===== src/rtl/idelay_tap_loader.sv =====
// idelay_tap_loader: loads IDELAY taps one channel at a time, verifies them via docnt and retries on mismatch; IDELAY_TAP_SWEEP_EN adds a periodic +1 tap sweep.
// Latency: a request is acted on 3 clk after cmd_req toggles; every load attempt costs SETTLE_CYC+2 clk.
// Backpressure: waits in WAIT_RDY while rdy=0; a request arriving while busy is dropped and raises ovr.
module idelay_tap_loader #(
    parameter int NCH        = 4,
    parameter int TAP_W      = 5,
    parameter int SETTLE_CYC = 4,
    parameter int MAX_RETRY  = 3
`ifdef IDELAY_TAP_SWEEP_EN
   ,parameter int SWEEP_DIV  = 1024
`endif
) (
    input  logic                 clk,
    input  logic                 rst,
    input  logic                 rdy,
    input  logic                 cmd_req,
    input  logic [NCH-1:0]       cmd_mask,
    input  logic [NCH*TAP_W-1:0] cmd_tap,
    output logic [NCH-1:0]       ldcnt,
    output logic [NCH*TAP_W-1:0] dicnt,
    input  logic [NCH*TAP_W-1:0] docnt,
    output logic [NCH*TAP_W-1:0] tap_cur,
    output logic                 busy,
    output logic                 done,
    output logic [NCH-1:0]       err_ch,
    output logic                 ovr
`ifdef IDELAY_TAP_SWEEP_EN
   ,input  logic                 sweep_en
`endif
);

    localparam int CH_W = (NCH > 1) ? $clog2(NCH) : 1;
    localparam int RT_W = (MAX_RETRY > 0) ? $clog2(MAX_RETRY + 1) : 1;
    localparam int ST_W = (SETTLE_CYC > 1) ? $clog2(SETTLE_CYC) : 1;

    typedef enum logic [2:0] {
        S_IDLE, S_WAIT_RDY, S_SCAN, S_LOAD, S_SETTLE, S_CHECK, S_DONE
    } state_t;

    state_t                    state, state_nxt;
    logic [NCH-1:0][TAP_W-1:0] tgt_tap, cur_tap, docnt_a;
    logic [NCH-1:0]            tgt_mask;
    logic [CH_W-1:0]           ch, scan_ch, nxt_ch;
    logic                      scan_hit, nxt_hit;
    logic [RT_W-1:0]           retry;
    logic [ST_W-1:0]           settle_cnt;
    logic [2:0]                req_sync;
    logic                      req_edge, sweep_tick, start;
    logic                      settle_last, chk_pass, retry_max, ch_finish;

    assign docnt_a     = docnt;
    assign dicnt       = tgt_tap;
    assign tap_cur     = cur_tap;
    assign req_edge    = req_sync[2] ^ req_sync[1];
    assign start       = (state == S_IDLE) && (req_edge || sweep_tick);
    assign settle_last = (settle_cnt == ST_W'(SETTLE_CYC - 1));
    assign chk_pass    = (docnt_a[ch] == tgt_tap[ch]);
    assign retry_max   = (retry == RT_W'(MAX_RETRY));
    assign ch_finish   = chk_pass || retry_max;

`ifdef IDELAY_TAP_SWEEP_EN
    localparam int SW_W = (SWEEP_DIV > 1) ? $clog2(SWEEP_DIV) : 1;
    logic [SW_W-1:0] sweep_cnt;

    assign sweep_tick = sweep_en && (state == S_IDLE) && (sweep_cnt == SW_W'(SWEEP_DIV - 1));

    always_ff @(posedge clk or posedge rst) begin
        if (rst) begin
            sweep_cnt <= '0;
        end else if (!sweep_en || sweep_tick) begin
            sweep_cnt <= '0;
        end else if (state == S_IDLE) begin
            sweep_cnt <= sweep_cnt + SW_W'(1);
        end
    end
`else
    assign sweep_tick = 1'b0;
`endif

    // Lowest enabled channel at/after ch (scan) and strictly after ch (look-ahead from CHECK).
    always_comb begin
        scan_hit = 1'b0;
        scan_ch  = '0;
        nxt_hit  = 1'b0;
        nxt_ch   = '0;
        for (int i = NCH - 1; i >= 0; i--) begin
            if (tgt_mask[i] && (i >= int'(ch))) begin
                scan_hit = 1'b1;
                scan_ch  = CH_W'(i);
            end
            if (tgt_mask[i] && (i > int'(ch))) begin
                nxt_hit = 1'b1;
                nxt_ch  = CH_W'(i);
            end
        end
    end

    always_ff @(posedge clk or posedge rst) begin
        if (rst) state <= S_IDLE;
        else     state <= state_nxt;
    end

    always_comb begin
        state_nxt = state;
        case (state)
            S_IDLE:     if (start) state_nxt = S_WAIT_RDY;
            S_WAIT_RDY: if (rdy) state_nxt = S_SCAN;
            S_SCAN:     state_nxt = scan_hit ? S_LOAD : S_DONE;
            S_LOAD:     state_nxt = !rdy ? S_WAIT_RDY : S_SETTLE;
            S_SETTLE:   state_nxt = !rdy ? S_WAIT_RDY : (settle_last ? S_CHECK : S_SETTLE);
            S_CHECK: begin
                if (!rdy)           state_nxt = S_WAIT_RDY;
                else if (!ch_finish) state_nxt = S_LOAD;
                else                state_nxt = nxt_hit ? S_LOAD : S_DONE;
            end
            S_DONE:     state_nxt = S_IDLE;
            default:    state_nxt = S_IDLE;
        endcase
    end

    always_comb begin
        ldcnt = '0;
        if ((state == S_LOAD) && rdy) ldcnt[ch] = 1'b1;
        busy = (state != S_IDLE);
        done = (state == S_DONE);
    end

    always_ff @(posedge clk or posedge rst) begin
        if (rst) begin
            req_sync   <= '0;
            tgt_mask   <= '0;
            tgt_tap    <= '0;
            cur_tap    <= '0;
            err_ch     <= '0;
            ovr        <= 1'b0;
            ch         <= '0;
            retry      <= '0;
            settle_cnt <= '0;
        end else begin
            req_sync <= {req_sync[1:0], cmd_req};
            if ((state == S_IDLE) && req_edge) begin
                tgt_mask <= cmd_mask;
                tgt_tap  <= cmd_tap;
                err_ch   <= '0;
                ovr      <= 1'b0;
                ch       <= '0;
                retry    <= '0;
            end else if (start) begin
                // Sweep step: every channel of the last captured mask advances one tap, wrapping.
                for (int i = 0; i < NCH; i++) begin
                    if (tgt_mask[i]) tgt_tap[i] <= tgt_tap[i] + TAP_W'(1);
                end
                ch    <= '0;
                retry <= '0;
            end
            if ((state != S_IDLE) && req_edge) ovr <= 1'b1;
            case (state)
                S_SCAN:   if (scan_hit) ch <= scan_ch;
                S_LOAD:   settle_cnt <= '0;
                S_SETTLE: settle_cnt <= settle_cnt + ST_W'(1);
                S_CHECK: begin
                    if (rdy) begin
                        if (chk_pass)       cur_tap[ch] <= tgt_tap[ch];
                        else if (retry_max) err_ch[ch]  <= 1'b1;
                        if (ch_finish) begin
                            retry <= '0;
                            if (nxt_hit) ch <= nxt_ch;
                        end else begin
                            retry <= retry + RT_W'(1);
                        end
                    end
                end
                default: ;
            endcase
        end
    end

endmodule

===== config.mk =====
export PLATFORM = asap7
export DESIGN_NAME = idelay_tap_loader
export DESIGN_NICKNAME = d
export VERILOG_FILES = /design/src/rtl/idelay_tap_loader.sv
export SDC_FILE = /design/constraint.sdc
export NUM_CORES = 1
export LEC_CHECK = 0
export ABC_AREA = 1
export BUFFER_PORTS_ARGS = -buffer_cell BUFx2_ASAP7_75t_R
export CORE_ASPECT_RATIO = 0.6
export CORE_MARGIN = 1
export CORE_UTILIZATION = 61
export CORNER = TC
export CTS_BUF_LIST = BUFx4_ASAP7_75t_R BUFx8_ASAP7_75t_R
export DETAILED_ROUTE_END_ITERATION = 12
export HOLD_SLACK_MARGIN = 8.0
export PLACE_DENSITY = 0.86
export SLEW_MARGIN = 0
export SYNTH_ARGS = -nofsm -noshare
export SYNTH_HDL_FRONTEND = slang
export SYNTH_SLANG_ARGS = --single-unit

===== constraint.sdc =====
# times in ps, capacitances in fF
create_clock -name clk -period 1000 [get_ports clk]
set_clock_uncertainty 5 [all_clocks]
set_input_delay 200 -clock clk [delete_from_list [all_inputs] [get_ports clk]]
set_output_delay 200 -clock clk [all_outputs]
set_load 1 [all_outputs]

==> results.cfg, run 1 <==
[global_route]
gr-total-overflow = 0
grt_usage_pct = 10.6
grt_max_degree = 62
grt_pass1_wl_um = 1780
grt_pass1_vias = 3714

[yosys]
ys_seq_elements = 61
async_flop_share_pct = 100
yosysWarnings = 1
synth.most_common_cell = INVx1
synth.largest_area_cell = DFFASRHQNx1
syn-mean-instance-area_um2 = 0.135
synth.area.top_cells = DFFASRHQNx1 42%, OAI21x1 9.4%, NOR2x1 7.5%
synth-main-ff-cell = DFFASRHQNx1
yosysUniqueCellTypes = 33
syn_inst = 407
synth_top_area_share_pct = 42.2
ys_top_cells_by_count = 71 x INVx1, 61 x DFFASRHQNx1, 47 x NOR2x1, 46 x NAND2x1, 44 x OAI21x1
syn_area_um2 = 54.8
ys_seq_area_share_pct = 42.2

[die]
core_area_um2 = 85.7
pin_count = 99
die_area_um2 = 133
start_util_pct = 63.9
placementRows = 26
die_width_um = 14.2
die_y_um = 9.34

[setup_path]
crit_path_cell_trace = INVx3 > NAND2x1 > NOR2x1 > BUFx2
start_kind = register
required_ps = 795
cpPeakStageDelay_ps = 154
reg2reg_slack_ps = 509
reg2reg_depth = 10
r2r-end = tap_cur[2]
rr_startpoint = ch[1]
crit_slowest_cell = DFFASRHQNx1
worstSetupEndpointType = primary output
crit_type = register to primary output
arrival_ps = 400
crit_family = flip-flops
crit_fanout = 19
cp_num_buf_inv = 2

[route]
wire_per_inst_um = 1.78
wl_m4_um = 164
wirelength_um = 1100
drtAntennaViolNets = 0
wl_m3_um = 483
wl_m2_um = 395
drc_errors = 0
avgViaCountPerCell = 6.58
first_pass_iters = 2
initialDrtViolationCount = 125
vias = 4069

[sta]
setup_viol = 0
setup-tns-final_ps = 0
tightest_slew_ps = 283
relSlewSlack_pct = 11.5
fin_crit_sh_pct = 60.5
finalHoldViolations = 0
min_period_ps = 605
rsz0062_at_grt = no
drv_slew = 0
fmax_mhz = 1650

[power]
ir_drop_uv = 1830
p_per_area_nw_per_um2 = 5740
leakage_uw = 0.0479

[flow_run]
cap_violations = 0

[clocking]
cts_buffers = 9
cts_hold_buf = 0
postCtsSetupBuffers = 0
clock_latency_ps = 61
cts_resized = 0
clk_pin_slew_ps = 20
cts_tree = built
cts_buffer_depth = 2
cts-root-buf = BUFx4
clock_sinks = 61
htree_levels = 3

[layout]
fin_nets = 611
fillers = 454
layout-area-overhead-vs-synth_pct = 20.3
diodes = 0
drive_gt1_share_pct = 26.9
design_area_um2 = 65.9

[worst_hold_path]
hold_start = req_sync[0]
holdPathEnd = req_sync[1]
hold_class = register to register
holdPathStages = 1

[run_status]
status = complete, no violations

[placed_design]
io_buffer_count = 98
gp_congestion = 0.602
placed_cell_area_um2 = 64.4
hpwl_um = 869
## power breakdown
| part | switching (uW) | total [uW] | leakage, uW | internal [uW] |
|---|---|---|---|---|
| Combinational | 127 | 214 | 0.0353 | 87.2 |
| Clock | 23.8 | 48.8 | 0.00177 | 25.0 |
| Sequential | 22.8 | 115 | 0.0109 | 92.1 |
| Total | 174 | 378 | 0.0479 | 204 |
## worst max-delay path by stage
stage                     start       end  slack [ps]  cells past startpoint
after floorplan             rdy  ldcnt[0]         515                      3
after global placement      rdy  ldcnt[0]         461                      5
after detailed placement    rdy  ldcnt[3]         456                      5
after CTS                 ch[1]  ldcnt[3]         397                      4
after global routing      ch[1]  ldcnt[3]         377                      4
final                     ch[1]  ldcnt[3]         395                      4
## worst reg2reg max path: stages (launching register included)
cell and delay (ps):
DFFASRHQNx1 146, INVx3 78, OAI21x1 33, NAND2x2 32, XOR2x2 40, NAND3x2 22, NOR2x2 18, NAND2x2 28
NOR2x2 38, NAND2x1 30, OAI21x1 15
## layer usage
metal | global-route usage [%] | share of wire (%) | vias up
M4 | 4.70 | 15 | 67
M2 | 26.4 | 36 | 2121
M1 | - | - | 1534
M3 | 17.8 | 44 | 345
M5 | 3.75 | 5.0 | 2
M7 | 0 | 0 | -
M6 | 0 | 0 | 0
## state kept, by name, indices dropped and copies added, names as in the netlist, 3 cells and up
register	cells
dicnt	20
tap_cur	20
err_ch	4
tgt_mask	4
req_sync	3
state	3
## cells by family after synthesis
| group | after synthesis | synth area share [%] |
|---|---|---|
| AO/OA/AOI/OAI | 101 | 20.2 |
| buffers and inverters | 87 | 9.40 |
| XOR/XNOR | 9 | 2.64 |
| AND/OR/NAND/NOR | 148 | 25.4 |
| flip-flops | 61 | 42.2 |
| other | 1 | 0.0799 |
## cells in the final DEF (no fill, tap or decap), drive strengths merged, types with 2 or more instances in the layout
| cell type | n |
|---|---|
| AND2 | 9 |
| AND3 | 28 |
| AO21 | 33 |
| AO32 | 2 |
| AOI21 | 9 |
| BUF | 111 |
| DFFASRHQN | 61 |
| INV | 75 |
| NAND2 | 52 |
| NAND3 | 2 |
| NOR2 | 53 |
| OA21 | 3 |
| OAI21 | 44 |
| OAI22 | 5 |
| OR3 | 2 |
| TIEHI | 61 |
| XNOR2 | 2 |
| XOR2 | 7 |
## cell type report
type	instances	area [um^2]	share of cell area, %
well taps	52	1.52	2.30
repair buffers	99	7.23	11.0
inverters	73	3.38	5.14
tie cells	61	2.67	4.05
flip-flops and latches	61	23.1	35.1
clock buffers	12	1.37	2.08
clock inverters	2	0.117	0.177
multi-input cells	258	26.5	40.2
## per-stage QoR
| stage | utilization [%] | setup slack [ps] | total power, uW | hold WS (ps) | std cells |
|---|---|---|---|---|---|
| after floorplan | - | 515 | 300 | 41.6 | 467 |
| after global placement | 75.2 | 461 | 326 | 42.3 | 604 |
| after detailed placement | 75.2 | 456 | 330 | 43.2 | 604 |
| after CTS | 76.9 | 397 | 378 | 42.9 | 618 |
| after global routing | 76.9 | 377 | 392 | 45.3 | 618 |
| final | 76.9 | 395 | 378 | 42.6 | 618 |
(Power assumes the default switching activity.)
==> run 2, diff against run 1 <==
--- a/config.mk
+++ b/config.mk
@@ -9,12 +9,12 @@
 export BUFFER_PORTS_ARGS = -buffer_cell BUFx2_ASAP7_75t_R
 export CORE_ASPECT_RATIO = 0.6
 export CORE_MARGIN = 1
-export CORE_UTILIZATION = 61
+export CORE_UTILIZATION = 51
 export CORNER = TC
 export CTS_BUF_LIST = BUFx4_ASAP7_75t_R BUFx8_ASAP7_75t_R
 export DETAILED_ROUTE_END_ITERATION = 12
 export HOLD_SLACK_MARGIN = 8.0
-export PLACE_DENSITY = 0.86
+export PLACE_DENSITY = 0.77
 export SLEW_MARGIN = 0
 export SYNTH_ARGS = -nofsm -noshare
 export SYNTH_HDL_FRONTEND = slang
==> constraint.sdc (replaced) <==
# times in ps, capacitances in fF
create_clock -name clk -period 505 [get_ports clk]
set_clock_uncertainty 5 [all_clocks]
set_input_delay 101 -clock clk [delete_from_list [all_inputs] [get_ports clk]]
set_output_delay 101 -clock clk [all_outputs]
set_load 1 [all_outputs]
==> run 2 against run 1 <==
Net effect: clock-buffer cell count decreased by 1; via count decreased by 2.3%; clock power increased by 120%; total power increased by 100%; utilization fell by 13 points; setup slack lost 310 ps; design area rose by 1.3%; sequential share of layout area down 0.45 points; critical endpoint unchanged.
==> results.cfg, run 2 (same netlist as run 1, synthesis figures left out) <==
[layout]
layout_common_cells = 98 x BUFx2, 70 x INVx1, 61 x DFFASRHQNx1, 61 x TIEHIx1, 47 x NOR2x1
fin_cells = 631
final_common_cell = BUFx2
fin_nets = 616
layout-area-overhead-vs-synth_pct = 21.8
diodes = 0
drive_gt1_share_pct = 27.7

[setup_path]
reg2reg_slack_ps = 81
cp_num_buf_inv = 3
crit_cells = 5
arrival_ps = 318
crit_type = register to primary output
crit_family = flip-flops
worstSetupEndpoint = ldcnt[3]
crit_path_cell_trace = BUFx6f > INVx11 > NAND2x1 > NOR2x1 > BUFx2
crit_slowest_cell = DFFASRHQNx1
crit_start = ch[0]
rr_startpoint = ch[0]
cpPeakStageDelay_ps = 100
required_ps = 399
reg2reg_depth = 12
r2r-end = tap_cur[4]
start_kind = register
worstSetupEndpointType = primary output
crit_fanout = 19

[clocking]
cts_buffer_depth = 2
cts_buffers = 9
cts_resized = 0
clock_latency_ps = 62
clock_sinks = 61
cts_hold_buf = 0
postCtsSetupBuffers = 0
cts_tree = built
htree_levels = 3
clk_pin_slew_ps = 22
cts-root-buf = BUFx4

[die]
core_area_um2 = 104
start_util_pct = 52.4
placementRows = 29
die_y_um = 10.0
die_area_um2 = 154
die_width_um = 15.4
pin_count = 99

[flow_run]
cap_violations = 0

[power]
swShare_pct = 46.4
internal-power_uw = 407
ir_drop_uv = 3080
power_frac_comb_pct = 57.5
seqPwrFrac_pct = 28.6
total_power_uw = 759
p_sw_uw = 352
clock_power_share_pct = 13.9
leakage_uw = 0.0490
p_per_area_nw_per_um2 = 11400

[placed_design]
gp_congestion = 0.582
hpwl_um = 901
io_buffer_count = 98
place_inst = 615

[route]
wire_per_inst_um = 1.82
drtAntennaViolNets = 0
avgViaCountPerCell = 6.30
drc_errors = 0
first_pass_iters = 4
wirelength_um = 1150
vias = 3974
initialDrtViolationCount = 111

[sta]
finalHoldViolations = 0
rsz0062_at_grt = no
setup-tns-final_ps = 0
fmax_mhz = 2360
whs_ps = 32.6
min_period_ps = 424
relSlewSlack_pct = 15.8
fin_crit_sh_pct = 84.0
tightest_slew_ps = 269
setup_viol = 0
drv_slew = 0

[global_route]
grt_pass1_vias = 3730
grt_max_degree = 57
grt_usage_pct = 9.63
gr-total-overflow = 0
grt_pass1_wl_um = 1850

[run_status]
status = complete, no violations

[worst_hold_path]
hold_class = input port to register
holdPathStages = 1
==> run 2: cell count changes in the layout (fill, tap and decap cells not counted) <==
cell    previous run  this run
BUFx3              1         5
BUFx4             10         9
BUFx6f             0         1
INVx2              3         2
INVx4              0         4
==> run 2: worst min path at each step <==
stage                startpoint          end  slack, ps
finish                  cmd_req  req_sync[0]         33
global route            cmd_req  req_sync[0]         26
CTS                     cmd_req  req_sync[0]         31
detailed placement  req_sync[0]  req_sync[1]         42
global placement    req_sync[0]  req_sync[1]         42
floorplan           req_sync[0]  req_sync[1]         42
==> run 2: power by group through the flow <==
stage / sequential, uW / clock [uW] / combinational, uW
finish: 217 / 105 / 437
global route: 220 / 111 / 458
CTS: 218 / 106 / 437
detailed placement: 221 / 0 / 436
global placement: 221 / 0 / 431
floorplan: 213 / 0 / 381
==> run 2: metal layers <==
metal / routed length (um) / vias to the layer above / global-route usage, %
M1: - / 1546 / -
M2: 471 / 2099 / 24.1
M3: 492 / 277 / 16.6
M4: 149 / 52 / 4.69
M5: 34 / 0 / 2.32
M6: 0 / 0 / 0
M7: 0 / - / 0
==> run 2: area by class of cell <==
class,count,area [um^2]
clock buffer,11,1.27
clock inverter,5,0.408
fill,576,37.7
inverter,73,3.38
multi-input combinational,258,26.5
sequential,61,23.1
tap,58,1.69
tie,61,2.67
timing repair buffer,104,7.73
==> run 2: stage by stage <==
step	setup slack, ps	instance area [um^2]	utilization, %
after detailed placement	89.4	65.1	62.3
after floorplan	150	57.4	-
after CTS	77.3	66.7	63.9
after global routing	64.3	66.7	63.9
after global placement	95.8	65.1	62.3
final	81.0	66.7	63.9
==> run 3, diff against run 2 <==
==> constraint.sdc (replaced) <==
# times in ps, capacitances in fF
create_clock -name clk -period 340 [get_ports clk]
set_clock_uncertainty 5 [all_clocks]
set_input_delay 68 -clock clk [delete_from_list [all_inputs] [get_ports clk]]
set_output_delay 68 -clock clk [all_outputs]
set_load 1 [all_outputs]
==> run 3 against run 2 <==
Net effect: the run now ends with setup timing unresolved; global-route usage is 0.25 points higher; sequential power rose by 47%; flip-flop and latch count is the same; combinational power grew 82%; critical endpoint is now tap_cur[10]; worst hold slack worse by 16 ps; non-clock buffer count up 38; first-iteration DRC count fell by 14%; wire length grew 3.7%; clock power grew 31%; cell count rose by 6.3%.
==> results.cfg, run 3 (same netlist as run 1, synthesis figures left out) <==
[global_route]
grt_pass1_vias = 4088
grt_max_degree = 33
grt_usage_pct = 9.89
gr-total-overflow = 0
grt_pass1_wl_um = 1930

[setup_path]
cp_num_buf_inv = 3
cpPeakStageDelay_ps = 66
arrival_ps = 397
crit_family = simple AND/OR/NAND/NOR gates
crit_path_cell_trace = BUFx6f > INVx11 > NOR2x1 > OAI21x1 > NAND2x2 > XOR2x2 > OR2x2 > NOR2x2 > NAND2x2 > BUFx6f > NOR2x2 > NAND2x1 > OAI21x1
crit_start = ch[0]
reg2reg_depth = 13
start_kind = register
crit_type = register to register
worstSetupEndpointType = register
crit_fanout = 18
required_ps = 391
crit_cells = 13
rr_startpoint = ch[0]
crit_slowest_cell = DFFASRHQNx1

[route]
first_pass_iters = 2
avgViaCountPerCell = 6.38
vias = 4280
drc_errors = 0
wl_m4_um = 155
wl_m2_um = 448
initialDrtViolationCount = 96
wl_m3_um = 537
top_layer = M5
wirelength_um = 1190
drtAntennaViolNets = 0
wire_per_inst_um = 1.77

[sta]
tightest_slew_ps = 145
min_period_ps = 346
setup_viol = 20
fin_ws_ps = -5.81
relSlewSlack_pct = 54.8
drv_slew = 0
fin_crit_sh_pct = 102
finalHoldViolations = 0
rsz0062_at_grt = yes
fmax_mhz = 2890

[clocking]
clock_latency_ps = 62
cts_buffer_depth = 2
clock_sinks = 61
clk_pin_slew_ps = 21
htree_levels = 3
cts-root-buf = BUFx4
cts_buffers = 9
cts_tree = built

[layout]
layout-area-overhead-vs-synth_pct = 30.3
drive_gt1_share_pct = 34.1
final_util_pct = 68.3
diodes = 0
multiInputGateArea_um2 = 27.5
final_common_cell = BUFx2
fillers = 594
design_area_um2 = 71.4
register_area_um2 = 23.1
layout_common_cells = 99 x BUFx2, 68 x INVx1, 61 x DFFASRHQNx1, 61 x TIEHIx1
fin_nets = 658

[placed_design]
gp_congestion = 0.607
hpwl_um = 929
placed_cell_area_um2 = 66.9
io_buffer_count = 98

[run_status]
status = finished with violations
violations = setup timing

[power]
internal-power_uw = 697
swShare_pct = 44.4
leakage_uw = 0.0565
clock_power_share_pct = 11.0
p_per_area_nw_per_um2 = 17600
seqPwrFrac_pct = 25.5
p_sw_uw = 556
ir_drop_uv = 5820
power_frac_comb_pct = 63.5

[die]
start_util_pct = 52.4
die_area_um2 = 154
placementRows = 29
die_width_um = 15.4
core_area_um2 = 104
pin_count = 99
die_y_um = 10.0

[worst_hold_path]
hold_class = input port to register
holdPathStages = 2
hold_start = cmd_req

[flow_run]
cap_violations = 0
## run 3: cell count changes in the layout (fill, tap and decap cells not counted), moves of 2 or more
cell | previous run | this run
BUFx3 | 5 | 33
BUFx4f | 0 | 3
BUFx6f | 1 | 6
INVx1 | 70 | 68
INVx2 | 2 | 4
NAND2x1 | 46 | 41
NAND2x2 | 6 | 11
NOR2x1 | 47 | 44
NOR2x2 | 6 | 13
## run 3: cell type report
class / instances / share of cell area [%]
Clock buffer: 10 / 1.53
Clock inverter: 4 / 0.429
Inverter: 73 / 4.80
Multi-Input combinational cell: 262 / 38.6
Sequential cell: 61 / 32.4
Tap cell: 58 / 2.37
Tie cell: 61 / 3.74
Timing Repair Buffer: 142 / 16.2
## run 3: per-stage QoR
| stage | power (uW) | hold slack (ps) | setup WS [ps] | TNS [ps] | instances |
|---|---|---|---|---|---|
| after floorplan | 882 | 41.6 | -11.8 | -225 | 467 |
| after global placement | 1050 | 42.0 | -13.4 | -255 | 634 |
| after detailed placement | 1060 | 42.9 | -20.2 | -398 | 634 |
| after CTS | 1240 | 15.9 | -4.60 | -65.9 | 667 |
| after global routing | 1300 | 13.3 | -16.0 | -333 | 671 |
| final | 1250 | 16.3 | -5.81 | -71.8 | 671 |
## run 3: worst register-to-register path, delay by kind of cell (launching register included)
kind	cells	stage delay [ps]
AND/OR/NAND/NOR	7	127
buffers and inverters	3	75
flip-flops	1	66
XOR/XNOR	1	36
AO/OA/AOI/OAI	2	32
## run 3: path summary, 6_finish.rpt
check / endpoint / slack [ps]
worst min-delay path: req_sync[0] / 16
max in group asynchronous: dicnt[11] / 211
worst min register to register: req_sync[1] / 42
worst max-delay path: tap_cur[10] / -6
min in group asynchronous: settle_cnt[0] / 23
worst max register to register: tap_cur[10] / -6
## run 3: power groups by stage
stage	clock network (uW)	registers [uW]	logic [uW]
finish	138	319	795
CTS	139	318	783
global route	146	323	830
global placement	0	324	723
floorplan	0	317	566
detailed placement	0	325	730
## run 3: timing repair
action                                  in CTS  in global routing
resized for setup                           12                  7
hold buffers                                 1                  0
gates cloned                                 4                  0
hold endpoints to repair                     1                  0
pin swaps                                   18                 10
setup buffers                               14                  4
endpoints found under the setup margin      33                 33
## run 3: metal layers
layer | vias to the layer above | track usage (%)
M4 | 58 | 4.61
M3 | 311 | 17.8
M7 | - | 0
M6 | 0 | 0
M5 | 0 | 3.09
M2 | 2279 | 23.3
M1 | 1632 | -
